File: src/rtl/kyber_pkg.sv
// Shared encodings for the Kyber key-generation front end: host commands,
// output beat tags, scheduler states and the rank bound of the 3-bit counters.
package kyber_pkg;

  localparam int CMD_NOP    = 0;
  localparam int CMD_WR_RHO = 1;
  localparam int CMD_WR_SIG = 2;
  localparam int CMD_START  = 3;
  localparam int CMD_ABORT  = 4;

  localparam logic [2:0] TAG_RHO = 3'd0;
  localparam logic [2:0] TAG_A   = 3'd1;
  localparam logic [2:0] TAG_SIG = 3'd2;
  localparam logic [2:0] TAG_S   = 3'd3;
  localparam logic [2:0] TAG_E   = 3'd4;

  // i/j/N counters are 3 bits wide, so k can never exceed 7
  localparam int K_MAX_LIMIT = 7;

  typedef enum logic [2:0] {
    S_IDLE,
    S_RHO,
    S_AMAT,
    S_SIGMA,
    S_SVEC,
    S_EVEC,
    S_DONE
  } state_t;

endpackage

File: src/rtl/keygen_seed_rf.sv
// Seed storage: rho (sel=0) and sigma (sel=1), N_WORDS words each.
// One synchronous write port, one combinational read port.
module keygen_seed_rf #(
  parameter int BW_DATA = 32,
  parameter int N_WORDS = 8,
  parameter int IW      = 3
) (
  input  logic               i_clk,
  input  logic               i_rst,
  input  logic               we,
  input  logic               wsel,
  input  logic [IW-1:0]      widx,
  input  logic [BW_DATA-1:0] wdata,
  input  logic               rsel,
  input  logic [IW-1:0]      ridx,
  output logic [BW_DATA-1:0] rdata
);

  logic [1:0][N_WORDS-1:0][BW_DATA-1:0] mem;

  always_ff @(posedge i_clk) begin
    if (i_rst)   mem <= '0;
    else if (we) mem[wsel][widx] <= wdata;
  end

  assign rdata = mem[rsel][ridx];

endmodule

File: src/rtl/keygen_sched.sv
// Kyber keygen descriptor scheduler: streams rho words, A-matrix XOF jobs,
// sigma words and s/e PRF jobs over a registered valid/ready interface.
import kyber_pkg::*;

module keygen_sched #(
  parameter int BW_DATA   = 32,
  parameter int BW_ADDR   = 4,
  parameter int BW_CTRL   = 4,
  parameter int K_MAX     = 4,
  parameter int SEED_BITS = 256
) (
  input  logic               i_clk,
  input  logic               i_rst,
  input  logic [BW_CTRL-1:0] i_ctrl,
  input  logic [BW_ADDR-1:0] i_addr,
  input  logic [BW_DATA-1:0] i_data,
  input  logic               i_ready,
  output logic [BW_DATA-1:0] o_data,
  output logic [2:0]         o_tag,
  output logic               o_valid,
  output logic               o_busy,
  output logic               o_done,
  output logic               o_err
);

  localparam int N_WORDS = SEED_BITS / BW_DATA;
  localparam int IW      = (N_WORDS > 1) ? $clog2(N_WORDS) : 1;
  localparam logic [IW-1:0]    W_LAST   = IW'(N_WORDS - 1);
  localparam logic [BW_ADDR:0] ADDR_LIM = (BW_ADDR + 1)'(N_WORDS);
  localparam logic [2:0]       K_MAX3   = 3'(K_MAX);

  if (K_MAX > K_MAX_LIMIT || K_MAX < 2) begin : g_bad_kmax
    $error("keygen_sched: K_MAX must be in 2..7");
  end
  if (SEED_BITS % BW_DATA != 0 || BW_DATA < 16) begin : g_bad_bw
    $error("keygen_sched: BW_DATA must divide SEED_BITS and be >= 16");
  end

  state_t            state, nxt_state;
  logic [IW-1:0]     w_idx, nxt_w;
  logic [2:0]        i_idx, j_idx, n_idx, nxt_i, nxt_j, nxt_n;
  logic [2:0]        k_reg, k_m1, k_in;
  logic              is_wr, is_start, is_abort, addr_ok, k_ok, advance;
  logic              rf_we, rf_rsel, err_set, err_clr, k_ld;
  logic [BW_DATA-1:0] rf_rdata, beat_data;
  logic [2:0]        beat_tag;

  assign is_wr    = (i_ctrl == BW_CTRL'(CMD_WR_RHO)) || (i_ctrl == BW_CTRL'(CMD_WR_SIG));
  assign is_start = (i_ctrl == BW_CTRL'(CMD_START));
  assign is_abort = (i_ctrl == BW_CTRL'(CMD_ABORT));
  assign addr_ok  = {1'b0, i_addr} < ADDR_LIM;
  assign k_in     = i_data[2:0];
  assign k_ok     = (k_in >= 3'd2) && (k_in <= K_MAX3);
  assign k_m1     = k_reg - 3'd1;
  assign advance  = o_valid && i_ready;

  assign o_valid  = (state != S_IDLE) && (state != S_DONE);
  assign o_busy   = (state != S_IDLE);
  assign o_done   = (state == S_DONE);

  keygen_seed_rf #(.BW_DATA(BW_DATA), .N_WORDS(N_WORDS), .IW(IW)) u_seed_rf (
    .i_clk (i_clk),
    .i_rst (i_rst),
    .we    (rf_we),
    .wsel  (i_ctrl == BW_CTRL'(CMD_WR_SIG)),
    .widx  (i_addr[IW-1:0]),
    .wdata (i_data),
    .rsel  (rf_rsel),
    .ridx  (nxt_w),
    .rdata (rf_rdata)
  );

  // Command decode and beat sequencing; ABORT outranks every other command.
  always_comb begin
    nxt_state = state;
    nxt_w     = w_idx;
    nxt_i     = i_idx;
    nxt_j     = j_idx;
    nxt_n     = n_idx;
    rf_we     = 1'b0;
    err_set   = 1'b0;
    err_clr   = 1'b0;
    k_ld      = 1'b0;
    if (state == S_IDLE) begin
      if (is_wr) begin
        if (addr_ok) rf_we = 1'b1;
        else         err_set = 1'b1;
      end else if (is_start) begin
        if (k_ok) begin
          nxt_state = S_RHO;
          nxt_w     = '0;
          err_clr   = 1'b1;
          k_ld      = 1'b1;
        end else begin
          err_set = 1'b1;
        end
      end
    end else if (is_abort) begin
      nxt_state = S_IDLE;
    end else begin
      err_set = is_wr || is_start;
      if (state == S_DONE) begin
        nxt_state = S_IDLE;
      end else if (advance) begin
        case (state)
          S_RHO:
            if (w_idx == W_LAST) begin
              nxt_state = S_AMAT;
              nxt_i     = '0;
              nxt_j     = '0;
            end else nxt_w = w_idx + 1'b1;
          S_AMAT:
            if (j_idx == k_m1) begin
              nxt_j = '0;
              if (i_idx == k_m1) begin
                nxt_state = S_SIGMA;
                nxt_w     = '0;
              end else nxt_i = i_idx + 3'd1;
            end else nxt_j = j_idx + 3'd1;
          S_SIGMA:
            if (w_idx == W_LAST) begin
              nxt_state = S_SVEC;
              nxt_n     = '0;
            end else nxt_w = w_idx + 1'b1;
          S_SVEC:
            if (n_idx == k_m1) begin
              nxt_state = S_EVEC;
              nxt_n     = '0;
            end else nxt_n = n_idx + 3'd1;
          S_EVEC:
            if (n_idx == k_m1) nxt_state = S_DONE;
            else               nxt_n = n_idx + 3'd1;
          default: ;
        endcase
      end
    end
  end

  // Content of the beat that will be on the bus after this edge; it equals the
  // current beat while stalled, which keeps o_data/o_tag stable.
  assign rf_rsel = (nxt_state == S_SIGMA);

  always_comb begin
    beat_data = '0;
    beat_tag  = TAG_RHO;
    case (nxt_state)
      S_RHO:   begin beat_data = rf_rdata; beat_tag = TAG_RHO; end
      S_AMAT:  begin beat_data[15:0] = {5'b0, nxt_i, 5'b0, nxt_j}; beat_tag = TAG_A; end
      S_SIGMA: begin beat_data = rf_rdata; beat_tag = TAG_SIG; end
      S_SVEC:  begin beat_data[7:0] = {5'b0, nxt_n}; beat_tag = TAG_S; end
      S_EVEC:  begin beat_data[7:0] = {5'b0, nxt_n} + {5'b0, k_reg}; beat_tag = TAG_E; end
      default: ;
    endcase
  end

  always_ff @(posedge i_clk) begin
    if (i_rst) begin
      state  <= S_IDLE;
      w_idx  <= '0;
      i_idx  <= '0;
      j_idx  <= '0;
      n_idx  <= '0;
      k_reg  <= '0;
      o_err  <= 1'b0;
      o_data <= '0;
      o_tag  <= '0;
    end else begin
      state  <= nxt_state;
      w_idx  <= nxt_w;
      i_idx  <= nxt_i;
      j_idx  <= nxt_j;
      n_idx  <= nxt_n;
      if (k_ld) k_reg <= k_in;
      if (err_clr)      o_err <= 1'b0;
      else if (err_set) o_err <= 1'b1;
      o_data <= beat_data;
      o_tag  <= beat_tag;
    end
  end

endmodule

File: config.mk
export PLATFORM = asap7
export DESIGN_NAME = keygen_sched
export DESIGN_NICKNAME = d
export VERILOG_FILES = /design/src/rtl/kyber_pkg.sv /design/src/rtl/keygen_seed_rf.sv /design/src/rtl/keygen_sched.sv
export SDC_FILE = /design/constraint.sdc
export NUM_CORES = 1
export LEC_CHECK = 0
export ABC_AREA = 1
export BUFFER_PORTS_ARGS = -buffer_cell BUFx2_ASAP7_75t_R
export CORE_MARGIN = 3
export CORE_UTILIZATION = 61
export CORNER = WC
export DETAILED_ROUTE_END_ITERATION = 7
export PLACE_DENSITY = 0.81
export SLEW_MARGIN = 20
export SYNTH_ARGS = -nofsm -noshare
export SYNTH_HDL_FRONTEND = slang
export SYNTH_SLANG_ARGS = --single-unit
File: constraint.sdc
# times in ps, capacitances in fF
create_clock -name i_clk -period 1565 [get_ports i_clk]
set_input_delay 0 -clock i_clk [delete_from_list [all_inputs] [get_ports i_clk]]
set_output_delay 0 -clock i_clk [all_outputs]
set_load 10 [all_outputs]
==> metrics, run 1 <==
run status=complete, no violations; critical path's slowest cell=DFFHQNx1; via count=29648; I/O pin count=82; Largest regs=u_seed_rf.mem: 512 flops, o_data: 32 flops; Setup Total Neg Slack=0 ps; leakage=6340 nW; CTS Buffer Depth=3; Syn Nets=3741; drt first pass iters=6; FF/Latch Area=165 um^2; worst vdd ir=1.13 mV; Area Growth Syn to Fin=-3.37%; DR WL M4=1100 um; total CTS buffers=31; post-route cell area=435 um^2; wire length on M2=3220 um; fin cells=3462; # H-tree levels=1; CORE AREA=725 um^2; area of the multi-input gates=218 um^2; kind of cell adding the most delay to the critical path=simple AND/OR/NAND/NOR gates; final antenna-violating net count=0; period utilization=0.762; Synth Cell Area=451 um^2; FILL cells=3430; RSZ-0062 raised after global routing=no; synth warn=1; Fin. Hold Viols=0; final setup vio count=0; most frequent CP cell=OAI21x1; share of post-route cells with drive strength above 1=0.329; crit path DAT=1323 ps; data required time of the critical path=1696 ps; Iteration-0 DRC Markers=843; clock-pin slew on the worst setup and hold paths=26 ps; simple-gate share of the synthesized area=0.212; CTS sink count=566; placed cells=3246; # port buffers=81; Largest register FFs=512; top sig layer=M5; residual DRC count=0; vias in the first global route=26591; critical path class=reg -> reg; TritonCTS clock tree=built; DP Wirelength=5200 um; worst-margin pin slew=280 ps; Vias/cell=8.56; largest net degree at the start of global routing=120; Chip Height=33.2 um; final worst slack=372 ps; max incr delay on CP=165 ps; row cnt=99; Hold WC Path Type=in -> reg; nets=3234; Max Slew Vio Count=0; critical path startpoint category=flip-flop; post-synthesis sequential area ratio=0.366; XOR/XNOR share of the synthesized area=0.00324; synthesis-stage register bit count=566; drt total wl=9520 um; Die ar.=0.00110 mm^2; chip width=33.2 um; Unique masters post-synth=38; cells along the critical path=NAND2x1 -> NOR2x1 -> OAI21x1 -> NAND2x1 -> NAND2x1 -> NOR2x1 -> OAI21x1 -> AO21x1 -> NAND2x2 -> INVx5 -> BUFx16f -> BUFx16f -> BUFx5 -> OA21x2 -> OAI21x1 -> AND3x1 -> OAI21x1 -> NOR2x1; all-layer global routing usage=0.0987; Overflow after GRT=0; worst-path fanout max=41; pwr dens=1410 mW/mm^2; largest family of logic cells by synthesized area=compound AO/OA/AOI/OAI gates; ANT cells=0; routed wl M3=4980 um; post-synthesis adder-cell area fraction=0; Critical Path Sink Type=flip-flop; ys async rst share=0; CP bufs+invs=4; Slew headroom=0.123; Tmin final=1193 ps; clock insertion delay at the later pin of the skew report=150 ps; Placement Setup Slack=434 ps; WL/cell=2.75 um; post-synthesis cell count=3698; GPL Wtd Cong=0.576; Clock Tree Root=BUFx8; Post-synth top flop=DFFHQNx1; Syn Area/Cell=0.122 um^2; compound-gate portion of the synthesized area=0.269; fmax=0.839 GHz; Clock Skews=18.7 ps; first-pass GRT wire length=14500 um; Biggest register=u_seed_rf.mem; Initial Util=0.622; max_cap viols=0; placed cell area=408 um^2; post-CTS resize count=0
-- cell type report --
cell class              count  area share
repair buffers            281      0.0592
flip-flops and latches    566       0.379
clock inverters             9     0.00362
inverters                 132      0.0139
multi-input cells        2179       0.501
well taps                 248      0.0166
clock buffers              47      0.0267
-- cell usage after synthesis (5+ instances only) --
cell type,instances,share of area
OAI21x1,125,0.032
OA21x2,113,0.026
AOI21x1,147,0.038
BUFx2,773,0.13
AND2x2,64,0.012
OA211x2,517,0.13
XOR2x2,6,0.0021
AND3x1,92,0.018
AO21x1,173,0.034
DFFHQNx1,566,0.37
AO32x1,5,0.0013
NAND2x1,742,0.14
BUFx6f,12,0.0039
BUFx3,31,0.0060
INVx1,125,0.012
NOR2x1,99,0.019
OR3x1,62,0.012
AOI211x1,8,0.0031
INVx2,6,0.00078
-- layout by cell type (no fill, tap or decap), types with 3 or more instances in the layout --
cell,Yosys,layout
NAND2x1,742,742
DFFHQNx1,566,566
OA211x2,517,517
BUFx2,773,243
AO21x1,173,173
AOI21x1,147,147
OAI21x1,125,125
INVx1,125,124
OA21x2,113,113
NOR2x1,99,99
AND3x1,92,92
AND2x2,64,64
OR3x1,62,62
BUFx16f,0,39
BUFx5,0,15
BUFx6f,12,13
AOI211x1,8,8
XOR2x2,6,6
BUFx10,0,6
AO32x1,5,5
INVx3,1,4
NAND3x1,4,4
INVx5,0,4
BUFx4f,4,4
INVx2,6,3
NAND2x2,3,3
BUFx8,0,3
-- cells by family (layout without fill, tap and decap cells) --
family / count (synthesis) / after routing
flip-flops: 566 / 566
buffers and inverters: 953 / 469
XOR/XNOR: 9 / 9
AO/OA/AOI/OAI: 1092 / 1092
AND/OR/NAND/NOR: 1078 / 1078
-- worst reg2reg max path, delay by kind of cell (launching register included) --
kind / cells / stage delay [ps]
AND/OR/NAND/NOR: 8 / 410
AO/OA/AOI/OAI: 6 / 314
buffers and inverters: 4 / 286
flip-flops: 1 / 165
-- per-layer routing --
layer	GRT usage	vias up
M3	0.218	2216
M7	0	-
M4	0.0147	193
M1	-	10951
M2	0.224	16288
M6	0	0
M5	0.0160	0
-- timing repair --
item	4_1_cts	5_1_grt
setup buffers	0	0
hold buffers	146	2
endpoints found under the hold margin	533	3
-- path summary, 6_finish.rpt --
kind | startpoint | end | slack, ps | cells past startpoint
setup reg to reg | k_reg[0] | o_data[20] | 372 | 18
hold / removal | i_data[6] | u_seed_rf.mem[70] | 7 | 5
hold reg to reg | u_seed_rf.mem[175] | o_data[15] | 120 | 4
setup / recovery | k_reg[0] | o_data[20] | 372 | 18
-- stage by stage --
stage	power, mW	util	hold slack (ps)
after floorplan	0.378	-	32.4
after global placement	0.378	0.561	69.5
after detailed placement	0.378	0.562	70.3
after CTS	0.614	0.595	0.398
after global routing	0.625	0.601	2.03
final	0.614	0.601	6.68
-- where the power goes --
part | total (mW) | switching [mW] | internal, mW | leakage, nW
Combinational | 0.0296 | 0.0155 | 0.00949 | 4660
Clock | 0.242 | 0.117 | 0.124 | 263
Sequential | 0.342 | 0.00124 | 0.340 | 1420
(Power assumes the default switching activity.)
==> inputs of run 2 (changes only) <==
--- a/config.mk
+++ b/config.mk
@@ -8,10 +8,10 @@
 export ABC_AREA = 1
 export BUFFER_PORTS_ARGS = -buffer_cell BUFx2_ASAP7_75t_R
 export CORE_MARGIN = 3
-export CORE_UTILIZATION = 61
+export CORE_UTILIZATION = 57
 export CORNER = WC
 export DETAILED_ROUTE_END_ITERATION = 7
-export PLACE_DENSITY = 0.81
+export PLACE_DENSITY = 0.8
 export SLEW_MARGIN = 20
 export SYNTH_ARGS = -nofsm -noshare
 export SYNTH_HDL_FRONTEND = slang
==> constraint.sdc (replaced) <==
# times in ps, capacitances in fF
create_clock -name i_clk -period 1025 [get_ports i_clk]
set_input_delay 0 -clock i_clk [delete_from_list [all_inputs] [get_ports i_clk]]
set_output_delay 0 -clock i_clk [all_outputs]
set_load 10 [all_outputs]
==> run 2 against run 1 <==
  * Global-route usage is 0.39 points lower
  * Sequential share of layout area fell by 0.065 points
  * Final area is 0.17% higher
  * Worst hold slack worse by 6.2 ps
  * Power up 57%
  * Fmax is 33% higher
  * Non-clock buffer count unchanged
  * Largest cell class unchanged
==> metrics, run 2 (synthesized netlist as in run 1, its figures left out) <==
Iteration-0 DRC Markers=843; Chip Height=34.1 um; Vias/cell=8.61; CORE AREA=781 um^2; commonest non-fill, non-tap cells in the layout=NAND2x1, DFFHQNx1, OA211x2, BUFx2, AO21x1; CTS sink count=566; critical path class=reg -> reg; residual DRC count=0; cells along the critical path=BUFx2 -> INVx2 -> OAI21x1 -> AOI21x1 -> NOR2x1 -> NOR2x2 -> NOR2x1 -> INVx1 -> AOI21x1 -> INVx1 -> AOI21x1 -> NOR2x1 -> NOR2x1 -> AND2x2 -> INVx1 -> BUFx2 -> AOI21x1; DP Wirelength=5660 um; Area Growth Syn to Fin=-3.20%; pwr dens=2210 mW/mm^2; # port buffers=81; sequential fraction of design power=0.543; post-CTS resize count=0; combinational fraction of design power=0.045; Hold Path Sink=u_seed_rf.mem[118]; TritonCTS clock tree=built; Die ar.=0.00116 mm^2; row cnt=103; ANT cells=0; CP bufs+invs=6; FF/Latch Area=165 um^2; nets=3237; total CTS buffers=34; vias in the first global route=26364; GPL Wtd Cong=0.601; leakage=6330 nW; Fin. Hold Viols=0; worst-case reg-to-reg path depth=17; final antenna-violating net count=0; Tmin final=897 ps; Largest regs=u_seed_rf.mem: 512 flops, o_data: 32 flops; largest net degree at the start of global routing=153; # H-tree levels=2; RSZ-0062 raised after global routing=no; placed cells=3283; share of post-route cells with drive strength above 1=0.330; Setup Total Neg Slack=0 ps; final setup vio count=0; Pint=0.743 mW; via count=29911; Sw Ratio=0.221; Max Slew Vio Count=0; Overflow after GRT=0; critical path's slowest cell=AND2x2; Clock Skews=12.9 ps; clock insertion delay at the later pin of the skew report=137 ps; Largest register FFs=512; area of the multi-input gates=218 um^2; crit path DAT=1001 ps; RR Startpoint=k_reg[0]; hold path depth=4; worst-margin pin slew=266 ps; fmax=1.12 GHz; wire length on M2=3290 um; all-layer global routing usage=0.0948; chip width=34.1 um; Biggest register=u_seed_rf.mem; r2r setup slk=128 ps; critical path startpoint category=flip-flop; run status=complete, no violations; net load switching power=0.213 mW; Initial Util=0.577; fin cells=3476; kind of cell adding the most delay to the critical path=simple AND/OR/NAND/NOR gates; first-pass GRT wire length=14500 um; DR WL M4=1040 um; Clock power frac=0.412; I/O pin count=82; drt total wl=9540 um; Reg2Reg Capture Point=o_data[4]; Power, Total=0.962 mW; Clock Tree Root=BUFx8; Critical Path Sink Type=flip-flop; CTS Buffer Depth=3; Hold WC Path Type=in -> reg; period utilization=0.875; max incr delay on CP=133 ps; routed wl M3=4860 um; worst-path fanout max=16; Slew headroom=0.169; clock-pin slew on the worst setup and hold paths=28 ps; worst vdd ir=1.31 mV; max_cap viols=0; WL/cell=2.74 um; FILL cells=3637; hold wc startpoint=i_data[22]; most common cell after layout, fill and taps aside=NAND2x1; drt first pass iters=4; data required time of the critical path=1129 ps
[run 2: through the flow]
step	util	setup slack, ps	hold WS [ps]	area, um^2
final	0.559	128	0.494	436
after global routing	0.559	91.3	0.742	436
after CTS	0.553	138	0.211	432
after detailed placement	0.524	146	69.7	409
after global placement	0.524	144	68.1	409
after floorplan	-	313	32.4	451
[run 2: final cells by class]
type | count | area share
multi-input combinational | 2179 | 0.500
sequential | 566 | 0.378
timing repair buffer | 281 | 0.0575
clock buffer | 53 | 0.0297
tap | 258 | 0.0172
inverter | 132 | 0.0139
clock inverter | 7 | 0.00321
[run 2: worst max-delay path by stage]
| stage | from | to | slack (ps) | cells past startpoint |
|---|---|---|---|---|
| after global routing | k_reg[0] | o_data[6] | 91 | 17 |
| after detailed placement | k_reg[1] | o_data[0] | 146 | 18 |
| after CTS | k_reg[0] | o_data[0] | 138 | 18 |
| final | k_reg[0] | o_data[4] | 128 | 17 |
| after floorplan | state[2] | o_data[13] | 313 | 16 |
| after global placement | k_reg[0] | o_data[0] | 144 | 18 |
[run 2: what timing repair did]
| item | 4_1_cts | 5_1_grt |
|---|---|---|
| hold buffers | 115 | 1 |
| setup buffers | 0 | 0 |
| hold endpoints to repair | 531 | 5 |
[run 2: tightest hold or removal path, cell delays in order]
cell and delay, ps:
BUFx2 28, BUFx2 29, BUFx2 47, OA211x2 55
[run 2: metal layers]
layer,up-vias,GRT usage,part of all wire
M5,2,0.0225,0.036
M2,16589,0.218,0.34
M3,2163,0.202,0.51
M6,2,0,0
M4,198,0.0139,0.11
M1,10957,-,-
M7,-,0,0
[run 2: power groups by stage]
| stage | sequential [mW] | clock [mW] | combinational, mW |
|---|---|---|---|
| after floorplan | 0.540 | 0 | 0.0334 |
| after global placement | 0.540 | 0 | 0.0344 |
| after detailed placement | 0.540 | 0 | 0.0348 |
| after CTS | 0.523 | 0.396 | 0.0404 |
| after global routing | 0.522 | 0.411 | 0.0447 |
| final | 0.523 | 0.397 | 0.0431 |
==> inputs of run 3 (changes only) <==
--- a/config.mk
+++ b/config.mk
@@ -11,6 +11,7 @@
 export CORE_UTILIZATION = 57
 export CORNER = WC
 export DETAILED_ROUTE_END_ITERATION = 7
+export HOLD_SLACK_MARGIN = 5.0
 export PLACE_DENSITY = 0.8
 export SLEW_MARGIN = 20
 export SYNTH_ARGS = -nofsm -noshare
==> run 3 against run 2 <==
  * Register-to-register slack lost 4 ps
  * Sequential power is essentially flat
  * Via count rose by 0.15%
  * Combinational power is 1% higher
  * Critical path depth did not move
  * Critical path type unchanged
  * Critical endpoint unchanged
==> metrics, run 3 (synthesized netlist as in run 1, its figures left out) <==
Biggest register=u_seed_rf.mem; Initial Util=0.577; commonest non-fill, non-tap cells in the layout=NAND2x1, DFFHQNx1, OA211x2, BUFx2, AO21x1; Hold Path Sink=u_seed_rf.mem[227]; largest net degree at the start of global routing=153; hold path depth=4; Pint=0.743 mW; clock-pin slew on the worst setup and hold paths=24 ps; ANT cells=0; critical path startpoint category=flip-flop; Setup Total Neg Slack=0 ps; placed cell area=409 um^2; placed cells=3283; most common cell after layout, fill and taps aside=NAND2x1; GPL Wtd Cong=0.601; vias in the first global route=26460; net load switching power=0.213 mW; Max Slew Vio Count=0; cells along the critical path=BUFx2 -> INVx2 -> OAI21x1 -> AOI21x1 -> NOR2x1 -> NOR2x2 -> NOR2x1 -> INVx1 -> AOI21x1 -> INVx1 -> AOI21x1 -> NOR2x1 -> NOR2x1 -> AND2x2 -> INVx1 -> BUFx2 -> AOI21x1; # port buffers=81; Iteration-0 DRC Markers=828; total CTS buffers=34; post-CTS resize count=0; nets=3253; Slew headroom=0.180; combinational fraction of design power=0.045; share of post-route cells with drive strength above 1=0.333; residual DRC count=0; final setup vio count=0; via count=29955; Critical Path Sink Type=flip-flop; Area Growth Syn to Fin=-2.94%; pwr dens=2200 mW/mm^2; worst-case reg-to-reg path depth=17; # H-tree levels=2; TritonCTS clock tree=built; drt first pass iters=4; I/O pin count=82; Vias/cell=8.58; leakage=6350 nW; hold wc startpoint=i_data[3]; max_cap viols=0; RSZ-0062 raised after global routing=no; CTS sink count=566; Hold WC Path Type=in -> reg; Tmin final=901 ps; fmax=1.11 GHz; clock insertion delay at the later pin of the skew report=136 ps; Clock Skews=12.6 ps; Largest regs=u_seed_rf.mem: 512 flops, o_data: 32 flops; Die ar.=0.00116 mm^2; critical path class=reg -> reg; WL/cell=2.74 um; CORE AREA=781 um^2; period utilization=0.879; # Post-CTS Setup Buffers=0; data required time of the critical path=1129 ps; Reg2Reg Capture Point=o_data[4]; Clock power frac=0.412; critical path's slowest cell=AND2x2; RR Startpoint=k_reg[0]; Largest register FFs=512; CTS Buffer Depth=3; first-pass GRT wire length=14500 um; Fin. Hold Viols=0; Sw Ratio=0.221; worst vdd ir=1.30 mV; fin cells=3492; max incr delay on CP=134 ps; final antenna-violating net count=0; crit path DAT=1005 ps; Overflow after GRT=0; run status=complete, no violations; Clock Tree Root=BUFx8; post-route cell area=437 um^2; r2r setup slk=124 ps; sequential fraction of design power=0.543; drt total wl=9550 um; worst-path fanout max=16; DP Wirelength=5660 um; Chip Height=34.1 um; worst-margin pin slew=263 ps; chip width=34.1 um; row cnt=103; all-layer global routing usage=0.0949
-- run 3: cell count changes in the layout (fill, tap and decap cells not counted) --
cell	change
BUFx2	+16
-- run 3: stage by stage --
stage | util | hold WS [ps] | setup slack (ps) | total power, mW
3_5_place_dp | 0.524 | 69.7 | 146 | 0.575
2_1_floorplan | - | 32.4 | 313 | 0.573
5_1_grt | 0.560 | 5.79 | 91.3 | 0.979
6_report | 0.560 | 9.75 | 124 | 0.963
3_3_place_gp | 0.524 | 68.1 | 144 | 0.574
4_1_cts | 0.555 | 6.21 | 138 | 0.959
-- run 3: repair_timing --
item                                    4_1_cts  5_1_grt
hold buffers                                131        1
hold endpoints to repair                    532        1
endpoints found under the setup margin        0        0
-- run 3: worst max-delay path, delay by kind of cell, from the launching register on --
kind | cells | cell delay [ps]
and+or+nand+nor | 6 | 303
buffers and inverters | 6 | 257
AOI/OAI and AO/OA | 5 | 160
DFF | 1 | 129
-- run 3: worst max path at each step --
stage / depth (start not counted) / start / end / slack, ps
floorplan: 16 / state[2] / o_data[13] / 313
global placement: 18 / k_reg[0] / o_data[0] / 144
detailed placement: 18 / k_reg[1] / o_data[0] / 146
CTS: 18 / k_reg[0] / o_data[0] / 138
global route: 17 / k_reg[0] / o_data[6] / 91
finish: 17 / k_reg[0] / o_data[4] / 124
-- run 3: layout make-up --
class	instances	area, um^2
multi-input combinational	2179	218
timing repair buffer	297	26.3
fill	3640	344
inverter	132	6.07
clock inverter	7	1.40
clock buffer	53	12.9
sequential	566	165
tap	258	7.52
-- run 3: power groups by stage --
| stage | logic (mW) | registers (mW) | clock network, mW |
|---|---|---|---|
| 3_3_place_gp | 0.0344 | 0.540 | 0 |
| 3_5_place_dp | 0.0348 | 0.540 | 0 |
| 5_1_grt | 0.0453 | 0.522 | 0.411 |
| 6_report | 0.0437 | 0.523 | 0.396 |
| 2_1_floorplan | 0.0334 | 0.540 | 0 |
| 4_1_cts | 0.0410 | 0.523 | 0.396 |
-- run 3: metal layers --
layer | GRT usage | share of wire | wire, um | vias up
M5 | 0.0218 | 0.034 | 329 | 0
M3 | 0.203 | 0.51 | 4890 | 2196
M2 | 0.218 | 0.34 | 3270 | 16548
M1 | - | - | - | 10990
M6 | 0 | 0 | 0 | 0
M7 | 0 | 0 | 0 | -
M4 | 0.0141 | 0.11 | 1060 | 221
